==> config.mk <==
export PLATFORM = asap7
export DESIGN_NAME = ula_seq
export DESIGN_NICKNAME = d
export VERILOG_FILES = /design/src/rtl/ula_seq.sv
export SDC_FILE = /design/constraint.sdc
export NUM_CORES = 1
export LEC_CHECK = 0
export BUFFER_PORTS_ARGS = -buffer_cell BUFx2_ASAP7_75t_R
export CAP_MARGIN = 20
export CELL_PAD_IN_SITES_DETAIL_PLACEMENT = 1
export CELL_PAD_IN_SITES_GLOBAL_PLACEMENT = 1
export CORE_ASPECT_RATIO = 1.75
export CORE_MARGIN = 0.5
export CORE_UTILIZATION = 35
export CORNER = BC
export DETAILED_ROUTE_END_ITERATION = 12
export PLACE_DENSITY_LB_ADDON = 0.15
export SLEW_MARGIN = 0
export SYNTH_ARGS = -nofsm -noshare
export SYNTH_HDL_FRONTEND = slang
export SYNTH_SLANG_ARGS = --single-unit
==> constraint.sdc <==
# times in ps, capacitances in fF
create_clock -name clk -period 1100 [get_ports clk]
set_input_delay 110 -clock clk [delete_from_list [all_inputs] [get_ports clk]]
set_output_delay 110 -clock clk [all_outputs]
set_load 2 [all_outputs]
==> src/rtl/ula_seq.sv <==
// Four-state operand/writeback sequencer around the external 16-bit ALU.
// Reads two operands from an 8x16 register bank, drives the ALU, and writes the result back.
module ula_seq #(
    parameter int NREGS = 8,
    parameter int WIDTH = 16
) (
    input  logic             clk,
    input  logic             rst,
    input  logic             instr_valid,
    output logic             instr_ready,
    input  logic [15:0]      instr,
    output logic [2:0]       alu_op,
    output logic [WIDTH-1:0] alu_a,
    output logic [WIDTH-1:0] alu_b,
    input  logic [WIDTH-1:0] alu_s,
    output logic             done,
    output logic             illegal,
    output logic             zero,
    input  logic [2:0]       dbg_sel,
    output logic [WIDTH-1:0] dbg_data
);

    localparam logic [1:0] IDLE = 2'd0;
    localparam logic [1:0] READ = 2'd1;
    localparam logic [1:0] EXEC = 2'd2;
    localparam logic [1:0] WB   = 2'd3;

    localparam logic [2:0] OP_ADD = 3'b000;
    localparam logic [2:0] OP_LDI = 3'b111;

    logic [1:0]       stateReg;
    logic [15:0]      instrReg;
    logic [2:0]       aluOpReg;
    logic [WIDTH-1:0] aluAReg;
    logic [WIDTH-1:0] aluBReg;
    logic [WIDTH-1:0] resultReg;
    logic             doneReg;
    logic             illegalReg;
    logic             zeroReg;

    logic [WIDTH-1:0] bankRd [NREGS];

    logic [2:0]       opField;
    logic [2:0]       rdField;
    logic [2:0]       rs1Field;
    logic [2:0]       rs2Field;
    logic [9:0]       imm10;
    logic [WIDTH-1:0] immExt;
    logic             isIllegal;
    logic             isLdi;
    logic             writeEn;

    assign opField   = instrReg[15:13];
    assign rdField   = instrReg[12:10];
    assign rs1Field  = instrReg[9:7];
    assign rs2Field  = instrReg[6:4];
    assign imm10     = instrReg[9:0];
    assign immExt    = {{(WIDTH-10){imm10[9]}}, imm10};
    assign isIllegal = (opField == 3'b101) || (opField == 3'b110);
    assign isLdi     = (opField == OP_LDI);
    assign writeEn   = (stateReg == WB) && !isIllegal && (rdField != 3'd0);

    // r0 has no storage: it is hardwired to zero so writes to it simply vanish.
    genvar gi;
    generate
        for (gi = 0; gi < NREGS; gi++) begin : gBank
            if (gi == 0) begin : gZero
                assign bankRd[gi] = '0;
            end else begin : gReg
                logic [WIDTH-1:0] regQ;
                always_ff @(posedge clk or posedge rst) begin
                    if (rst) begin
                        regQ <= '0;
                    end else if (writeEn && (rdField == 3'(gi))) begin
                        regQ <= resultReg;
                    end
                end
                assign bankRd[gi] = regQ;
            end
        end
    endgenerate

    always_ff @(posedge clk or posedge rst) begin
        if (rst) begin
            stateReg   <= IDLE;
            instrReg   <= '0;
            aluOpReg   <= OP_ADD;
            aluAReg    <= '0;
            aluBReg    <= '0;
            resultReg  <= '0;
            doneReg    <= 1'b0;
            illegalReg <= 1'b0;
            zeroReg    <= 1'b0;
        end else begin
            doneReg    <= 1'b0;
            illegalReg <= 1'b0;
            case (stateReg)
                IDLE: begin
                    if (instr_valid) begin
                        instrReg <= instr;
                        stateReg <= READ;
                    end
                end
                READ: begin
                    // LDI rides through the ALU as imm + 0; illegal ops leave the ALU inputs alone.
                    if (isLdi) begin
                        aluOpReg <= OP_ADD;
                        aluAReg  <= immExt;
                        aluBReg  <= '0;
                    end else if (!isIllegal) begin
                        aluOpReg <= opField;
                        aluAReg  <= bankRd[rs1Field];
                        aluBReg  <= bankRd[rs2Field];
                    end
                    stateReg <= EXEC;
                end
                EXEC: begin
                    resultReg <= alu_s;
                    stateReg  <= WB;
                end
                WB: begin
                    doneReg    <= 1'b1;
                    illegalReg <= isIllegal;
                    if (!isIllegal) begin
                        zeroReg <= (resultReg == '0);
                    end
                    stateReg <= IDLE;
                end
                default: stateReg <= IDLE;
            endcase
        end
    end

    assign instr_ready = (stateReg == IDLE);
    assign alu_op      = aluOpReg;
    assign alu_a       = aluAReg;
    assign alu_b       = aluBReg;
    assign done        = doneReg;
    assign illegal     = illegalReg;
    assign zero        = zeroReg;
    assign dbg_data    = bankRd[dbg_sel];

endmodule

==> qor.csv, run 1 <==
metric,value,unit
outcome,"finished, final reports clean",
Area contributors post-synth,"DFFASRHQNx1 42%, NAND2x1 9.2%, OA21x2 7.6%, OA211x2 6.7%, AND2x2 4.1%",
RSZ-0062 raised after global routing,false,
max_slew headroom,29.8,%
"Reg clk slew, reported paths",13,ps
CP max stage delay,60,ps
post-CTS setup buffer count,0,
Final Max Slew Viols,0,
vias in the first global route,11500,
first-pass GRT wire length,7.20,mm
"Hold Vio Cnt, Final",0,
Critical Path AT,387,ps
root buffer cell,BUFx8,
final setup fails,0,
# nets final,1470,
CP max FO,49,
hold_sp,alu_b[8],
Final ANT Viol Nets,0,
Synth Cell Area,168,um^2
max-cap viol count,0,
Synth area leader,DFFASRHQNx1,
GRT Util Overall,11.5,%
htree depth,4,
synthesized area per cell,0.136,um^2
FP Rows,107,
GP Congestion,0.566,
setup total negative slack,0,ps
CP required,990,ps
Port Buf Inserts,92,
Via Count,12500,
Wirelength per Cell,2.99,um
Worst setup EP type,output port,
clock buffer depth,2,
Reg-to-Reg End,gBank[3].gReg.regQ[6],
Antenna diodes,0,
Worst Hold Class,flip-flop to flip-flop,
CP most frequent cell,BUFx2,
largest net degree at the start of global routing,101,
Fillers,2962,
Synth top area share,41.5,%
worst skew pair latency,65,ps
Die X-Extent,17.6,um
Yosys reg bits,184,
peak supply drop,0.00298,V
post-synth cell types,36,
reg2reg start,instrReg[11],
final std cells w/o fill,1659,
CTS-repair resized insts,0,
hpwl dp,3.26,mm
"count leader, synth",DFFASRHQNx1,
die height,30.0,um
placed insts,1627,
P&R area growth vs syn,12.3,%
hold depth,1,
Synth top cells by count,"184 x DFFASRHQNx1, 176 x NAND2x1, 131 x INVx1",
GRT overflow,0,
# clock sinks,184,
share of layout cells above drive strength 1,31.8,%
final setup skew,8.35,ps
Post-Route WL,4.95,mm
hold-fix buffers at CTS,0,
Synthesis Warnings,1,
drt first-iter violations,313,
fin crit period,497,ps
CP top delay family,buffers and inverters,
drt drc,0,
CP Launch Type,primary input,
I/O pin cnt,93,
worst slew pin tran,225,ps
worst reg2reg path depth,4,
PwrDens,9460,nW/um^2
vias per inst,7.54,
CP Cell Sequence,BUFx2 > INVx1 > BUFx3 > AND2x2 > AO221x1 > OA21x2 > BUFx2,
CTS tree,done,
leakage,0.0912,uW
Starting Density,35.3,%
Hold Path End,alu_b[8],
hold slack,38.7,ps
"Async S/R FF share, synth",100,%
Final period util,45.2,%
R2R setup slack,783,ps
CP bufs+invs,4,
CTS buffer count,17,
Core Area,476,um^2
Main synth FF type,DFFASRHQNx1,
Crit-path slowest cell,BUFx2,
DR pass1 iterations,7,
die area,527,um^2
Synth Instances,1237,
sequential element share of the synthesized area,41.5,%
CP Class,primary input to output port,
fmax,2.01,GHz
## placed cells by master (no fill, tap or decap), drive strengths merged
cell type and n:
OR3 34, AND3 20, OAI22 27, OA22 7, OR2 2, AO32 13
AND4 6, AND5 1, NOR2 23, XOR2 1, AO21 74, TIEHI 184
AOI21 55, OAI21 28, DFFASRHQN 184, CKINVDC 5, BUF 124, AND2 83
XNOR2 1, AO221 21, OR4 10, OA21 125, AOI211 4, INV 140
OA211 96, NAND2 177
## worst reg2reg max path, stage by stage, from the launching register on
cell         delay [ps]
DFFASRHQNx1          62
NOR2x1               66
AND3x1              101
AND2x2               58
AOI21x1              10
## power breakdown
group	internal, uW	switching (uW)
clock	166	120
sequential	444	170
combinational	432	454
total	1040	744
## layer usage
| metal | share of wire (%) | vias up | track usage [%] | wire, um |
|---|---|---|---|---|
| M6 | 0 | 2 | 0 | 0 |
| M1 | - | 4423 | - | - |
| M4 | 5.2 | 56 | 1.50 | 260 |
| M3 | 55 | 548 | 26.2 | 2730 |
| M5 | 1.8 | 2 | 2.25 | 90 |
| M7 | 0 | - | 0 | 0 |
| M2 | 38 | 7479 | 25.5 | 1870 |
## worst max-delay path by stage
stage               startpoint           end  cells after the start
global placement    dbg_sel[1]  dbg_data[13]                      7
finish              dbg_sel[1]  dbg_data[12]                      7
global route        dbg_sel[1]  dbg_data[13]                      7
detailed placement  dbg_sel[1]  dbg_data[13]                      7
CTS                 dbg_sel[1]  dbg_data[12]                      7
floorplan                  rst      alu_a[0]                      1
## flip-flops by register name, indices dropped and copies added (netlist names)
| register | cells |
|---|---|
| illegal | 1 |
| alu_op | 3 |
| resultReg | 16 |
| instrReg | 16 |
| zero | 1 |
| alu_a | 16 |
| gBank.gReg.regQ | 112 |
| done | 1 |
| stateReg | 2 |
| alu_b | 16 |
## cell type report
cell class | instances | area [um^2] | area share (%)
Clock buffer | 20 | 6.01 | 3.18
Clock inverter | 12 | 2.26 | 1.20
Inverter | 133 | 5.88 | 3.11
Multi-Input combinational cell | 808 | 82.7 | 43.8
Sequential cell | 184 | 69.8 | 37.0
Tap cell | 214 | 6.24 | 3.31
Tie cell | 184 | 8.05 | 4.26
Timing Repair Buffer | 104 | 7.87 | 4.17
## stage by stage
stage                     setup WS, ps  util (%)  total power, uW  cell area (um^2)
final                              603      39.7             1790               189
after global routing               596      39.7             1850               189
after CTS                          608      39.7             1790               189
after detailed placement           606      37.9             1500               180
after global placement             610      37.9             1500               180
after floorplan                    643         -             1370               176
## cell families (layout without fill, tap and decap cells)
group	after synthesis	count (layout)	synth area share, %
xor+xnor	2	2	0.200
flops	184	184	41.5
simple gates	356	356	19.0
other cells	1	184	0.0260
buf+inv	244	269	9.24
compound gates	450	450	30.0
(Power assumes the default switching activity.)
==> run 2, diff against run 1 <==
--- a/config.mk
+++ b/config.mk
@@ -5,6 +5,7 @@
 export SDC_FILE = /design/constraint.sdc
 export NUM_CORES = 1
 export LEC_CHECK = 0
+export ABC_AREA = 1
 export BUFFER_PORTS_ARGS = -buffer_cell BUFx2_ASAP7_75t_R
 export CAP_MARGIN = 20
 export CELL_PAD_IN_SITES_DETAIL_PLACEMENT = 1
==> constraint.sdc (replaced) <==
# times in ps, capacitances in fF
create_clock -name clk -period 440 [get_ports clk]
set_input_delay 44 -clock clk [delete_from_list [all_inputs] [get_ports clk]]
set_output_delay 44 -clock clk [all_outputs]
set_load 2 [all_outputs]
==> run 2 against run 1 <==
Combinational power increased to 2.9 times the previous value. Global-route usage shrank 0.66 points. Sequential share of layout area decreased by 4.8 points. Worst hold slack lost 36 ps. Clock power increased by 150%. Final cell count rose by 13%. Register-to-register slack got worse by 640 ps. Non-clock buffer count grew 48. Critical path depth is 1 lower. Die area up 14%. Wire length grew 5.3%.
==> qor.csv, run 2 <==
metric,value,unit,change
outcome,"finished, final reports clean",,
peak supply drop,0.00553,V,+86%
DR pass1 iterations,4,,-3
share of layout cells above drive strength 1,15.4,%,-16 points
hold-fix buffers at CTS,33,,+33
CP required,498,ps,-492 ps
Area contributors post-synth,"DFFASRHQNx1 36%, AOI21x1 16%, NOR3x1 9.7%, OAI21x1 7.4%, NAND2x1 7.2%",,
clock buffer depth,2,,unchanged
GRT Util Overall,10.9,%,-0.66 points
CP most frequent cell,AOI21x1,,
Port Buf Inserts,92,,unchanged
"leading cell type in the layout, fill and taps excluded",AOI21x1,,
Synth top area share,36.3,%,-5.2 points
Die X-Extent,18.7,um,+6.5%
reg2reg start,instrReg[7],,
R2R setup slack,148,ps,-635 ps
multi-input logic area,107,um^2,+29%
CTS buffer count,17,,unchanged
Yosys reg bits,184,,unchanged
RSZ-0062 raised after global routing,false,,
Fillers,3289,,+11%
# clock sinks,184,,unchanged
most frequent cells in the layout,"268 x AOI21x1, 184 x DFFASRHQNx1, 184 x TIEHIx1",,
CP Class,flip-flop to flip-flop,,
Final period util,66.3,%,
Post-Route WL,5.21,mm,+5.3%
Synthesis Warnings,1,,unchanged
worst skew pair latency,68,ps,+3 ps
Seq. cell area,69.8,um^2,unchanged
# nets final,1665,,+13%
"Hold Vio Cnt, Final",0,,unchanged
Synth area leader,DFFASRHQNx1,,
max-cap viol count,0,,unchanged
DP Area,206,um^2,+14%
Top reg by flops,gBank.gReg.regQ,,
Core Area,544,um^2,+14%
CTS tree,done,,
final setup skew,8.11,ps,-0.243 ps
htree depth,4,,unchanged
CP Launch Type,flip-flop,,
vias in the first global route,12200,,+5.6%
GP Congestion,0.568,,+0.30%
largest net degree at the start of global routing,59,,-42%
adder-cell share of the synthesized area,0,%,unchanged
CP max FO,58,,+18%
sequential element share of the synthesized area,36.3,%,-5.2 points
die area,598,um^2,+14%
synthesized area per cell,0.139,um^2,+2.0%
max FFs per register,112,,unchanged
Crit-path slowest cell,NOR2x1,,
drt drc,0,,unchanged
Via Count,13300,,+6.3%
Place WS,164,ps,-442 ps
CP Cell Sequence,BUFx6f > NOR2x1 > NAND2x1 > OAI21x1 > AOI21x1 > AOI21x1,,
root buffer cell,BUFx8,,
worst setup margin,148,ps,-455 ps
Main synth FF type,DFFASRHQNx1,,
max_slew headroom,38.9,%,+9.2 points
GRT overflow,0,,unchanged
post-CTS setup buffer count,0,,unchanged
CP max stage delay,97,ps,+37 ps
PwrDens,22000,nW/um^2,+130%
drt first-iter violations,205,,-35%
Starting Density,35.3,%,about the same
XOR/XNOR share of the synthesized area,0,%,-0.20 points
post-synth cell types,27,,-25%
final setup fails,0,,unchanged
setup total negative slack,0,ps,unchanged
"Reg clk slew, reported paths",16,ps,+3 ps
Final ANT Viol Nets,0,,unchanged
die height,32.0,um,+6.6%
hpwl dp,4.00,mm,+22%
Worst setup EP type,flip-flop,,
vias per inst,7.12,,-5.6%
FP Rows,114,,+6.5%
leakage,0.0916,uW,+0.50%
worst reg2reg path depth,6,,+2
first-pass GRT wire length,7.74,mm,+7.5%
"count leader, synth",AOI21x1,,
Critical Path AT,350,ps,-37 ps
Synth top cells by count,"268 x AOI21x1, 184 x DFFASRHQNx1, 159 x NAND2x1",,
I/O pin cnt,93,,unchanged
Reg-to-Reg End,alu_a[14],,
simple-gate share of the synthesized area,26.8,%,+7.8 points
complex-gate fraction of the synthesized area,28.7,%,-1.3 points
CTS-repair resized insts,0,,unchanged
largest family of logic cells by synthesized area,compound AO/OA/AOI/OAI gates,,
"Async S/R FF share, synth",100,%,unchanged
Synth Instances,1385,,+12%
fmax,3.43,GHz,
worst slew pin tran,195,ps,-29.3 ps
fin crit period,292,ps,
Wirelength per Cell,2.79,um,-6.5%
hold slack,2.28,ps,-36.4 ps
Antenna diodes,0,,unchanged
Worst Hold Class,primary input to asynchronous set/reset pin,,
Final Max Slew Viols,0,,unchanged
design area,217,um^2,+15%
P&R area growth vs syn,12.9,%,
Synth Cell Area,192,um^2,+14%
## run 2: cell types whose count changed after synthesis, sizes merged, moves of 21 or more
cell,previous run,this run
OA21,125,1
OAI22,27,2
OR3,34,1
NOR2,23,100
OA211,96,0
OAI21,28,121
AND2,83,50
AO21,74,100
NOR3,0,116
AO221,21,0
AOI21,55,268
## run 2: final cells by class
type / count / share of cell area (%)
multi-input cells: 975 / 49.2
inverters: 113 / 2.31
clock inverters: 14 / 1.53
well taps: 228 / 3.07
tie cells: 184 / 3.71
flip-flops and latches: 184 / 32.2
repair buffers: 152 / 5.51
clock buffers: 18 / 2.53
## run 2: power by group
part,leakage [uW],total (uW),internal (uW),switching [uW]
Sequential,0.0211,1490,1060,431
Combinational,0.0635,2550,902,1650
Clock,0.00701,714,392,322
Total,0.0916,4760,2350,2400
## run 2: worst max-delay path by stage
stage | startpoint | endpoint | slack (ps)
finish | instrReg[7] | alu_a[14] | 148
global route | instrReg[7] | alu_a[4] | 145
CTS | instrReg[13] | gBank[6].gReg.regQ[4] | 157
detailed placement | instrReg[13] | gBank[6].gReg.regQ[3] | 164
global placement | instrReg[13] | gBank[6].gReg.regQ[1] | 167
floorplan | rst | alu_a[0] | 49
## run 2: metal layers
metal  wire, um  part of all wire [%]  track usage (%)  vias to the layer above
M5           58                   1.1             1.78                        0
M4          219                   4.2             1.77                       49
M1            -                     -                -                     4898
M2         2060                    40             24.6                     7938
M6            0                     0                0                        0
M3         2870                    55             24.2                      409
M7            0                     0                0                        -
## run 2: stage by stage
stage | cells | util (%) | power (uW)
after floorplan | 1568 | - | 3670
after global placement | 1803 | 37.8 | 4040
after detailed placement | 1803 | 37.8 | 4060
after CTS | 1868 | 39.9 | 4780
after global routing | 1868 | 39.9 | 4950
final | 1868 | 39.9 | 4760
## run 2: kinds of logic after synthesis
kind of cell           after synthesis
other                                1
buffers and inverters              225
AO/OA/AOI/OAI                      495
AND/OR/NAND/NOR                    480
flip-flops                         184
## run 2: critical path, delay by kind of cell (launching register included)
kind                   cells  cell delay, ps
buffers and inverters      1              26
AOI/OAI and AO/OA          3              39
DFF                        1              43
and+or+nand+nor            2             130
==> run 3, diff against run 2 <==
==> constraint.sdc (replaced) <==
# times in ps, capacitances in fF
create_clock -name clk -period 258 [get_ports clk]
set_input_delay 25.8 -clock clk [delete_from_list [all_inputs] [get_ports clk]]
set_output_delay 25.8 -clock clk [all_outputs]
set_load 2 [all_outputs]
==> run 3 against run 2 <==
Final cell count up 4.8%. Core utilization up 1.1 points. Register-to-register slack worse by 130 ps. Non-clock buffer count up 89. First-iteration DRC count up 6.8%. Critical path depth down 2. Sequential share of layout area down 0.85 points. Count of clock-buffer cells in the layout up 4. Clock skew down 0.32 ps. Final area up 2.7%. Via count up 4.6%. Global-route usage up 0.86 points. Critical endpoint is now gBank[1].gReg.regQ[0]. Largest cell class unchanged. Largest power group unchanged.
==> qor.csv, run 3 (same netlist as run 2, synthesis figures left out) <==
metric,value,unit,change
outcome,"finished, final reports clean",,
CTS-repair resized insts,0,,unchanged
peak supply drop,0.00942,V,+70%
CP required,302,ps,-196 ps
CP Launch Type,flip-flop,,
fmax,4.22,GHz,+23%
share of layout cells above drive strength 1,19.8,%,+4.4 points
hold slack,4.81,ps,+2.53 ps
Critical Path AT,281,ps,-69 ps
final setup skew,7.79,ps,-0.319 ps
most frequent cells in the layout,"268 x AOI21x1, 184 x DFFASRHQNx1, 184 x TIEHIx1",,
max FFs per register,112,,unchanged
final setup fails,0,,unchanged
# nets final,1754,,+5.3%
Port Buf Inserts,92,,unchanged
FP Rows,114,,unchanged
RSZ-0062 raised after global routing,false,,
Final ANT Viol Nets,0,,unchanged
Comb power frac,55.4,%,+1.7 points
Top reg by flops,gBank.gReg.regQ,,
I/O pin cnt,93,,unchanged
PwrDens,37100,nW/um^2,+69%
Wirelength per Cell,2.90,um,+4.0%
Antenna diodes,0,,unchanged
worst skew pair latency,64,ps,-3 ps
Core Area,544,um^2,unchanged
M2 WL,1.96,mm,-4.8%
CTS tree,done,,
worst slew pin tran,125,ps,-70.1 ps
placed insts,1840,,+2.1%
max-cap viol count,0,,unchanged
fin crit period,237,ps,-54.9 ps
GP Congestion,0.576,,+1.5%
worst reg2reg path depth,4,,-2
fraction of power spent switching nets,50.1,%,-0.40 points
Post-Route WL,5.68,mm,+9.0%
Via Count,13900,,+4.6%
Worst setup EP type,flip-flop,,
vias per inst,7.11,,-0.12%
"leading cell type in the layout, fill and taps excluded",AOI21x1,,
P&R area growth vs syn,16.0,%,
GRT overflow,0,,unchanged
R2R setup slack,21,ps,-127 ps
routed wl M4,227,um,+3.7%
final std cells w/o fill,1957,,+4.8%
max_slew headroom,60.9,%,+22 points
Worst Hold Class,primary input to flip-flop,,
Fillers,3408,,+3.6%
hold depth,4,,
Die X-Extent,18.7,um,unchanged
CP Class,flip-flop to flip-flop,,
GRT Util Overall,11.7,%,+0.86 points
die height,32.0,um,unchanged
"Reg clk slew, reported paths",11,ps,-5 ps
multi-input logic area,107,um^2,unchanged
WL M3,3.35,mm,+17%
Int Power,4120,uW,+75%
leakage,0.0981,uW,+7.1%
CP max FO,16,,-72%
DR pass1 iterations,4,,unchanged
"Hold Vio Cnt, Final",0,,unchanged
CTS buffer count,17,,unchanged
Seq. cell area,69.8,um^2,unchanged
Final Max Slew Viols,0,,unchanged
drt drc,0,,unchanged
P_sw,4140,uW,+72%
drt first-iter violations,219,,+6.8%
Final period util,91.8,%,+25 points
first-pass GRT wire length,8.25,mm,+6.6%
root buffer cell,BUFx8,,
die area,598,um^2,unchanged
Starting Density,35.3,%,unchanged
vias in the first global route,13000,,+6.8%
hpwl dp,4.33,mm,+8.4%
largest net degree at the start of global routing,46,,-22%
# clock sinks,184,,unchanged
clock buffer depth,2,,unchanged
Clock power frac,14.1,%,-0.9 points
setup total negative slack,0,ps,unchanged
Reg power frac,30.4,%,-0.9 points
htree depth,4,,unchanged
==> run 3: routing by layer <==
metal	global-route usage, %	share of wire [%]	vias up
M7	0	0	-
M3	28.2	59	493
M1	-	-	5076
M6	0	0	0
M5	2.70	2.4	0
M2	23.6	35	8274
M4	1.51	4.0	68
==> run 3: area by class of cell <==
cell class                 instances  share of cell area (%)
clock inverter                    10                   0.373
tie                              184                    3.61
tap                              228                    2.99
timing repair buffer             241                    8.86
inverter                         113                    2.26
clock buffer                      22                    2.73
sequential                       184                    31.3
multi-input combinational        975                    47.8
==> run 3: worst paths after layout <==
| kind | from | endpoint |
|---|---|---|
| max | instrReg[13] | gBank[1].gReg.regQ[0] |
| max reg2reg | instrReg[13] | gBank[1].gReg.regQ[0] |
| min | instr[2] | instrReg[2] |
| min in group asynchronous | rst | gBank[4].gReg.regQ[8] |
| max in group asynchronous | rst | resultReg[2] |
| min reg2reg | gBank[1].gReg.regQ[10] | gBank[1].gReg.regQ[10] |
==> run 3: worst max-delay path, stage by stage (launching register included) <==
cell and delay [ps]:
DFFASRHQNx1 60, OAI21x1 30, OAI21x1 34, OR2x2 53, AOI21x1 19
==> run 3: timing repair <==
item	in CTS	in global routing
endpoints found under the hold margin	68	3
hold buffers	82	3
setup buffers	0	0
==> run 3: power groups by stage <==
stage / clock [uW] / sequential [uW] / combinational (uW)
after detailed placement: 0 / 2530 / 4520
after floorplan: 0 / 2390 / 3860
after global routing: 1210 / 2550 / 4780
after global placement: 0 / 2530 / 4480
final: 1170 / 2510 / 4580
after CTS: 1180 / 2510 / 4590
==> run 3: per-stage QoR <==
stage | area (um^2) | util (%) | setup WS, ps | total power [uW]
floorplan | 200 | - | 63.4 | 6250
global placement | 210 | 38.6 | 35.1 | 7000
detailed placement | 210 | 38.6 | 31.2 | 7060
CTS | 222 | 40.9 | 21.2 | 8290
global route | 223 | 41.0 | 17.6 | 8550
finish | 223 | 41.0 | 21.2 | 8260
